--- src/rtl/bluetooth_tx_packetizer.sv ---
// Point FIFO plus byte framer feeding bluetooth_tx over the send_data/finished_sending handshake.
// Define PACKETIZER_CHECKSUM_EN to append an XOR checksum byte (5-byte packets instead of 4).
module bluetooth_tx_packetizer #(
    parameter int unsigned FIFO_DEPTH = 8,
    parameter logic [7:0]  SYNC_BYTE  = 8'hA5
) (
    input  logic                          clk,
    input  logic                          rst_in,
    input  logic                          point_valid,
    output logic                          point_ready,
    input  logic [8:0]                    point_x,
    input  logic [7:0]                    point_y,
    input  logic [2:0]                    point_color,
    input  logic                          point_pen,
    output logic [7:0]                    tx_data,
    output logic                          send_data,
    input  logic                          finished_sending,
    output logic                          busy,
    output logic [$clog2(FIFO_DEPTH):0]   fifo_count,
    output logic [15:0]                   packets_sent
);

    localparam int unsigned AW = $clog2(FIFO_DEPTH);
    localparam logic [AW:0] PtrOne = {{AW{1'b0}}, 1'b1};
`ifdef PACKETIZER_CHECKSUM_EN
    localparam logic [2:0] LastIdx = 3'd4;
`else
    localparam logic [2:0] LastIdx = 3'd3;
`endif

    typedef enum logic [1:0] {StIdle, StLoad, StSend, StNext} state_e;

    logic [20:0] mem_q [FIFO_DEPTH];
    logic [AW:0] wr_ptr_q, rd_ptr_q;
    logic        empty, full, push, pop;

    state_e      state_q;
    logic [20:0] pkt_q;
    logic [2:0]  idx_q;
    logic [7:0]  tx_data_q;
    logic        send_data_q;
    logic [15:0] packets_sent_q;

    // Entry layout: {pen, color[2:0], x[8:0], y[7:0]}
    function automatic logic [7:0] pkt_byte(input logic [20:0] pkt, input logic [2:0] idx);
        logic [7:0] b1, b2, b3, res;
        b1 = pkt[15:8];
        b2 = pkt[7:0];
        b3 = {pkt[20:17], 3'b000, pkt[16]};
        case (idx)
            3'd1:    res = b1;
            3'd2:    res = b2;
            3'd3:    res = b3;
`ifdef PACKETIZER_CHECKSUM_EN
            3'd4:    res = b1 ^ b2 ^ b3;
`endif
            default: res = SYNC_BYTE;
        endcase
        return res;
    endfunction

    assign empty       = (wr_ptr_q == rd_ptr_q);
    assign full        = (wr_ptr_q[AW] != rd_ptr_q[AW]) &&
                         (wr_ptr_q[AW-1:0] == rd_ptr_q[AW-1:0]);
    assign point_ready = !rst_in && !full;
    assign push        = point_valid && point_ready;
    // LOAD is only entered with a non-empty FIFO, so the pop never underflows.
    assign pop         = (state_q == StLoad);

    always_ff @(posedge clk) begin
        if (push) begin
            mem_q[wr_ptr_q[AW-1:0]] <= {point_pen, point_color, point_x, point_y};
        end
    end

    always_ff @(posedge clk) begin
        if (rst_in) begin
            wr_ptr_q <= '0;
            rd_ptr_q <= '0;
        end else begin
            if (push) wr_ptr_q <= wr_ptr_q + PtrOne;
            if (pop)  rd_ptr_q <= rd_ptr_q + PtrOne;
        end
    end

    always_ff @(posedge clk) begin
        if (rst_in) begin
            state_q        <= StIdle;
            pkt_q          <= '0;
            idx_q          <= '0;
            tx_data_q      <= '0;
            send_data_q    <= 1'b0;
            packets_sent_q <= '0;
        end else begin
            unique case (state_q)
                StIdle: begin
                    if (!empty) state_q <= StLoad;
                end
                StLoad: begin
                    pkt_q       <= mem_q[rd_ptr_q[AW-1:0]];
                    idx_q       <= '0;
                    tx_data_q   <= SYNC_BYTE;
                    send_data_q <= 1'b1;
                    state_q     <= StSend;
                end
                StSend: begin
                    if (finished_sending) begin
                        if (idx_q == LastIdx) begin
                            packets_sent_q <= packets_sent_q + 16'd1;
                            send_data_q    <= 1'b0;
                            state_q        <= StNext;
                        end else begin
                            idx_q     <= idx_q + 3'd1;
                            tx_data_q <= pkt_byte(pkt_q, idx_q + 3'd1);
                        end
                    end
                end
                StNext: begin
                    state_q <= empty ? StIdle : StLoad;
                end
                default: state_q <= StIdle;
            endcase
        end
    end

    assign tx_data      = tx_data_q;
    assign send_data    = send_data_q;
    assign packets_sent = packets_sent_q;
    assign fifo_count   = wr_ptr_q - rd_ptr_q;
    assign busy         = (state_q != StIdle) || !empty;

endmodule
--- config.mk ---
export PLATFORM = ihp-sg13g2
export DESIGN_NAME = bluetooth_tx_packetizer
export DESIGN_NICKNAME = d
export VERILOG_FILES = /design/src/rtl/bluetooth_tx_packetizer.sv
export SDC_FILE = /design/constraint.sdc
export NUM_CORES = 1
export LEC_CHECK = 0
export BUFFER_PORTS_ARGS = -buffer_cell sg13g2_buf_4
export CAP_MARGIN = 25
export CORE_ASPECT_RATIO = 1.25
export CORE_MARGIN = 22
export CORE_UTILIZATION = 40
export CTS_CLUSTER_SIZE = 4
export DETAILED_ROUTE_END_ITERATION = 10
export PLACE_DENSITY = 0.55
export SYNTH_ARGS = -nofsm -noshare
export SYNTH_HDL_FRONTEND = slang
export SYNTH_SLANG_ARGS = --single-unit
export TNS_END_PERCENT = 50
--- constraint.sdc ---
create_clock -name clk -period 2.7 [get_ports clk]
set_clock_uncertainty 0.2 [all_clocks]
set_input_delay 0.54 -clock clk [delete_from_list [all_inputs] [get_ports clk]]
set_output_delay 0.54 -clock clk [all_outputs]
set_load 0.02 [all_outputs]
==> reports/qor.txt, run 1 <==
status = finished with violations
violated checks = fanout limit
clock sink count = 227
Cell Area, Synth = 19420 sq um
Finish-stage setup viols = 0
IO buf count = 55
Std-Cell Rows = 64
DRT antenna net count = 0
Layout Cell Area excl Fill = 24850 sq um
HP Start = tx_data[7]
Post-DP HPWL = 24550 um
share of the synthesized area in the top cell type = 0.5728
slowest CP cell = nand4_1
initial core utilization = 0.4078
Max-slew headroom = 0.6541
first-pass GRT wire length = 52340 um
Fin Setup TNS = 0 ns
Data required, critical path = 2.76 ns
Worst setup startpoint = wr_ptr_q[1]
Sequential Area = 11120 sq um
PD cells = 476.2 nW/um^2
Global Route Usage Sum = 0.06587
number of cells on the worst reg-to-reg path = 6
DR vias/cell = 5.592
CTS Hold Buffers Added = 0
ant diodes = 0
core area = 47610 sq um
Slew Limit Fails = 0
crit-path cells = xor2_1 -> nor4_2 -> nor3_2 -> nand4_1 -> buf_1 -> mux2_1
drt pass-1 iters = 4
Residual DRC = 0
P_leak = 1619 nW
grt ovf = 0
post-synthesis register bit count = 227
crit-path leading delay family = simple AND/OR/NAND/NOR gates
chip height = 290.3 um
Final Hold Fails = 0
Root Driver = buf_8
clk slew on worst S/H paths = 0.02 ns
Clock H-tree levels = 4
CP max stage delay = 0.76 ns
slew at the pin with the worst max-slew slack = 0.8673 ns
share of layout cells above drive strength 1 = 0.1336
CTS resizes = 0
Setup WS pre-CTS = 0.2589 ns
Critical Path AT = 2.42 ns
Multi-input gate area = 7140 sq um
largest cells by area after synthesis = dfrbpq_1 (57%), mux2_1 (16%), mux4_1 (8.2%), nor2_1 (2.8%), buf_16 (1.9%)
crit start category = flop
I/O Pins = 56
Area growth, synth to finish = 27.97%
RR Startpoint = wr_ptr_q[1]
DR vias = 6319
pin count of the biggest net entering global routing = 17
Crit Path Max Fanout = 8
Avg WL per Cell = 30.38 um
# Taps = 0
setup ws final = 0.3403 ns
maximum VDD drop = 0.006273 V
RSZ-0062 raised after global routing = no
Placer Congestion = 0.4798
TritonCTS clock tree = built
Crit Path Class = flop to flop
max-fanout violation count = 1
Synth Instances = 788
Critical R2R Capture = mem_q[6][19]
die width = 241.1 um
post-CTS setup buffers = 0
period utilisation layout = 0.8740
Nets = 1149
final wirelength = 34340 um
die area = 69980 sq um
CTS max path bufs = 3
Synth Warn # = 1
initial drt markers = 207
Min-Delay Path Class = flop to flop
TritonCTS Buffers = 74
Period minus WS final = 2.360 ns
initial antenna violation count = 0
hold depth = 2
# fillers = 2514
max_cap viols = 0
Min-Delay Endpoint = tx_data[7]
Yosys top cell by area = dfrbpq_1
register area share after synthesis = 0.5728
Syn Area/Cell = 24.64 sq um
dpl cell area = 21190 sq um
Fmax = 423.8 MHz
worst-skew pair later-pin latency = 0.39 ns
Reg2Reg Setup Slack = 0.34 ns
Crit. End Element = flop
Worst Path Buf+Inv = 1
Synth cell types = 36
vias in the first global route = 7129
worst max-delay path by stage:
stage | endpoint | slack [ns] | cells after the start
after floorplan | point_ready | 0.97 | 3
after global placement | mem_q[6][16] | 0.29 | 6
after detailed placement | mem_q[6][3] | 0.26 | 6
after CTS | mem_q[6][19] | 0.31 | 6
after global routing | mem_q[6][12] | 0.12 | 6
final | mem_q[6][19] | 0.34 | 6
cell usage after synthesis (all sizes together):
cell type and count:
or4 2, nor2b 7, nand4 10, nor2 77
nor3 30, xnor2 7, nand2b 6, and3 2
and2 10, buf 79, mux2 170, o21ai 31
nand3b 2, dfrbpq 227, a21oi 14, nor4 3
nand3 11, tiehi 1, mux4 42, and4 1
xor2 22, inv 9, nand2 17, or2 1
or3 1, a22oi 5, a221oi 1
worst register-to-register path, stage delays in order (launching register included):
cell and delay (ns):
dfrbpq_1 0.27, xor2_1 0.22, nor4_2 0.12, nor3_2 0.19
nand4_1 0.76, buf_1 0.31, mux2_1 0.17
where the power goes:
part / internal, mW / total [mW] / switching, mW
Clock: 4.31 / 5.76 / 1.45
Sequential: 5.14 / 5.31 / 0.166
Combinational: 0.443 / 0.761 / 0.318
Total: 9.90 / 11.8 / 1.93
layout make-up:
| type | instances | area share |
|---|---|---|
| Sequential cell | 227 | 0.4476 |
| Clock inverter | 1 | 0.0002191 |
| Tie cell | 227 | 0.06631 |
| Timing Repair Buffer | 113 | 0.04958 |
| Clock buffer | 81 | 0.1470 |
| Multi-Input combinational cell | 472 | 0.2874 |
| Inverter | 9 | 0.001972 |
routing by layer:
| metal | vias up | track usage | wire length, um |
|---|---|---|---|
| Metal5 | - | 0 | 0 |
| Metal4 | 0 | 0.001423 | 468 |
| Metal3 | 45 | 0.1093 | 15640 |
| Metal2 | 2800 | 0.1578 | 18220 |
| Metal1 | 3474 | - | - |
logic make-up after synthesis:
logic type,after synthesis,synth area share
AOI/OAI and AO/OA,51,0.02457
xor gates and xnor gates,29,0.02168
buffers and inverters,88,0.05915
DFF,227,0.5728
muxes,212,0.2413
other,1,0.0003738
and+or+nand+nor,180,0.08018
placed cells by master, fill, tap and decap left out, types with 2 or more instances in the layout:
cell type,instances
mux4_1,42
tiehi,227
nand4_1,10
nand2_1,13
dfrbpq_1,227
nor2_1,76
inv_1,10
nand3b_1,2
buf_4,55
mux2_1,170
buf_2,7
or4_1,2
a21oi_1,14
nand2b_1,6
xor2_1,22
buf_16,80
a22oi_1,5
nor4_1,2
nand3_1,11
nor3_1,29
nand2_2,4
and2_1,10
buf_1,51
xnor2_1,7
o21ai_1,31
nor2b_1,7
flip-flops by register name, summed over array words and instances (netlist names):
name,flops
packets_sent,16
tx_data,8
rd_ptr_q,4
send_data,1
wr_ptr_q,4
state_q,2
pkt_q,21
idx_q,3
mem_q,168
stage by stage:
step / instances / hold slack, ns / power [mW] / utilization
after floorplan: 1014 / 0.09856 / 5.888 / -
after global placement: 1048 / 0.08355 / 6.107 / 0.4450
after detailed placement: 1048 / 0.09052 / 6.110 / 0.4450
after CTS: 1130 / 0.09603 / 11.90 / 0.5219
after global routing: 1130 / 0.08748 / 12.16 / 0.5219
final: 1130 / 0.09267 / 11.83 / 0.5219
Power figures use the tool's default switching activity.
==> run 2, diff against run 1 <==
CTS_BUF_LIST = sg13g2_buf_2 sg13g2_buf_4 sg13g2_buf_8   (was not set)
==> run 2 against run 1 <==
Effect of this change: non-clock buffer count is the same; final cell count is the same; sequential power is essentially flat; power shrank 21%; critical path depth is the same; count of clock-buffer cells in the layout is the same; maximum frequency grew 0.46%; sequential share of layout area grew 3.4 points; largest cell class unchanged; register-to-register slack is essentially flat; routed wire length shrank 1.2%; via count grew 0.19%; the flow still finishes with violations (fanout limit); worst hold slack lost 0.0029 ns.
==> reports/qor.txt, run 2 (synthesis results as in run 1) <==
maximum VDD drop = 0.008111 V
drt pass-1 iters = 4
core area = 47610 sq um
initial antenna violation count = 0
Avg WL per Cell = 30.01 um
first-pass GRT wire length = 51750 um
pin count of the biggest net entering global routing = 17
Global Route Usage Sum = 0.06517
Std-Cell Rows = 64
Min-Delay Path Class = flop to flop
post-CTS setup buffers = 0
crit start category = flop
CTS Hold Buffers Added = 0
commonest non-fill, non-tap cells in the layout = dfrbpq_1 (227), tiehi (227), mux2_1 (170)
Post-DP HPWL = 24550 um
Crit Path Class = flop to flop
Sequential Area = 11120 sq um
slowest CP cell = nand4_1
max-fanout violation count = 1
TritonCTS Buffers = 74
RR Startpoint = wr_ptr_q[1]
IO buf count = 55
initial core utilization = 0.4078
I/O Pins = 56
RSZ-0062 raised after global routing = no
crit-path cells = xor2_1 -> nor4_2 -> nor3_2 -> nand4_1 -> buf_1 -> mux2_1
clock sink count = 227
Slew Limit Fails = 0
die width = 241.1 um
Critical Path End = mem_q[6][3]
Residual DRC = 0
Data required, critical path = 2.70 ns
# Taps = 0
status = finished with violations
Period minus WS final = 2.349 ns
Multi-input gate area = 7140 sq um
max_cap viols = 0
dpl cell area = 21190 sq um
# fillers = 2654
PD cells = 403.5 nW/um^2
Clock H-tree levels = 4
Critical Path AT = 2.35 ns
violated checks = fanout limit
final wirelength = 33910 um
P_leak = 1672 nW
Area growth, synth to finish = 19.00%
slew at the pin with the worst max-slew slack = 0.8561 ns
Fin Setup TNS = 0 ns
Root Driver = buf_8
die area = 69980 sq um
Worst setup startpoint = wr_ptr_q[1]
Finish-stage setup viols = 0
Final Hold Fails = 0
share of layout cells above drive strength 1 = 0.1336
clk slew on worst S/H paths = 0.02 ns
Placer Congestion = 0.4798
Reg2Reg Setup Slack = 0.35 ns
Max-slew headroom = 0.6586
ant diodes = 0
grt ovf = 0
period utilisation layout = 0.8700
TritonCTS clock tree = built
number of cells on the worst reg-to-reg path = 6
Nets = 1149
Fmax = 425.7 MHz
initial drt markers = 167
chip height = 290.3 um
DRT antenna net count = 0
CTS resizes = 0
DR vias = 6331
max reg flops = 168
Critical R2R Capture = mem_q[6][3]
Layout Cell Area excl Fill = 23100 sq um
CTS max path bufs = 3
Crit. End Element = flop
DR vias/cell = 5.603
worst-skew pair later-pin latency = 0.32 ns
CP max stage delay = 0.75 ns
vias in the first global route = 7103
Crit Path Max Fanout = 8
==> run 2: layer usage <==
metal   global-route usage  vias up  wire (um)
Metal2              0.1551     2821      17910
Metal5                   0        -          0
Metal1                   -     3480          -
Metal4            0.002166        0        468
Metal3              0.1084       30      15530
==> run 2: how the worst min path moves through the flow <==
stage           startpoint  slack [ns]  depth (start not counted)     endpoint
2_1_floorplan  mem_q[1][0]         0.1                          1  mem_q[1][0]
3_3_place_gp    tx_data[7]        0.08                          2   tx_data[7]
3_5_place_dp    tx_data[7]        0.09                          2   tx_data[7]
4_1_cts         tx_data[7]         0.1                          2   tx_data[7]
5_1_grt         tx_data[5]        0.11                          2   tx_data[5]
6_report        tx_data[7]        0.09                          2   tx_data[7]
==> run 2: layout make-up <==
cell class / count / area share
Clock buffer: 81 / 0.08269
Clock inverter: 1 / 0.0002356
Inverter: 9 / 0.002120
Multi-Input combinational cell: 472 / 0.3090
Sequential cell: 227 / 0.4813
Tie cell: 227 / 0.07131
Timing Repair Buffer: 113 / 0.05332
==> run 2: stage by stage <==
step                utilization  instances  setup WS [ns]  hold WS, ns  power [mW]
floorplan                     -       1014         0.9707      0.09856       5.888
global placement         0.4450       1048         0.2943      0.08355       6.107
global route             0.4853       1130         0.1234       0.1104       9.643
CTS                      0.4853       1130         0.3170      0.09696       9.390
finish                   0.4853       1130         0.3510      0.08974       9.323
detailed placement       0.4450       1048         0.2589      0.09052       6.110
==> run 2: critical path, delay by kind of cell (launching register included) <==
family | cells | cell delay (ns)
XOR/XNOR | 1 | 0.22
buffers and inverters | 1 | 0.31
flip-flops | 1 | 0.27
multiplexers | 1 | 0.17
AND/OR/NAND/NOR | 3 | 1.05
==> run 2: report_power, final <==
| group | internal (mW) | switching (mW) |
|---|---|---|
| combinational | 0.443 | 0.317 |
| clock | 2.19 | 1.07 |
| sequential | 5.14 | 0.165 |
| total | 7.77 | 1.55 |
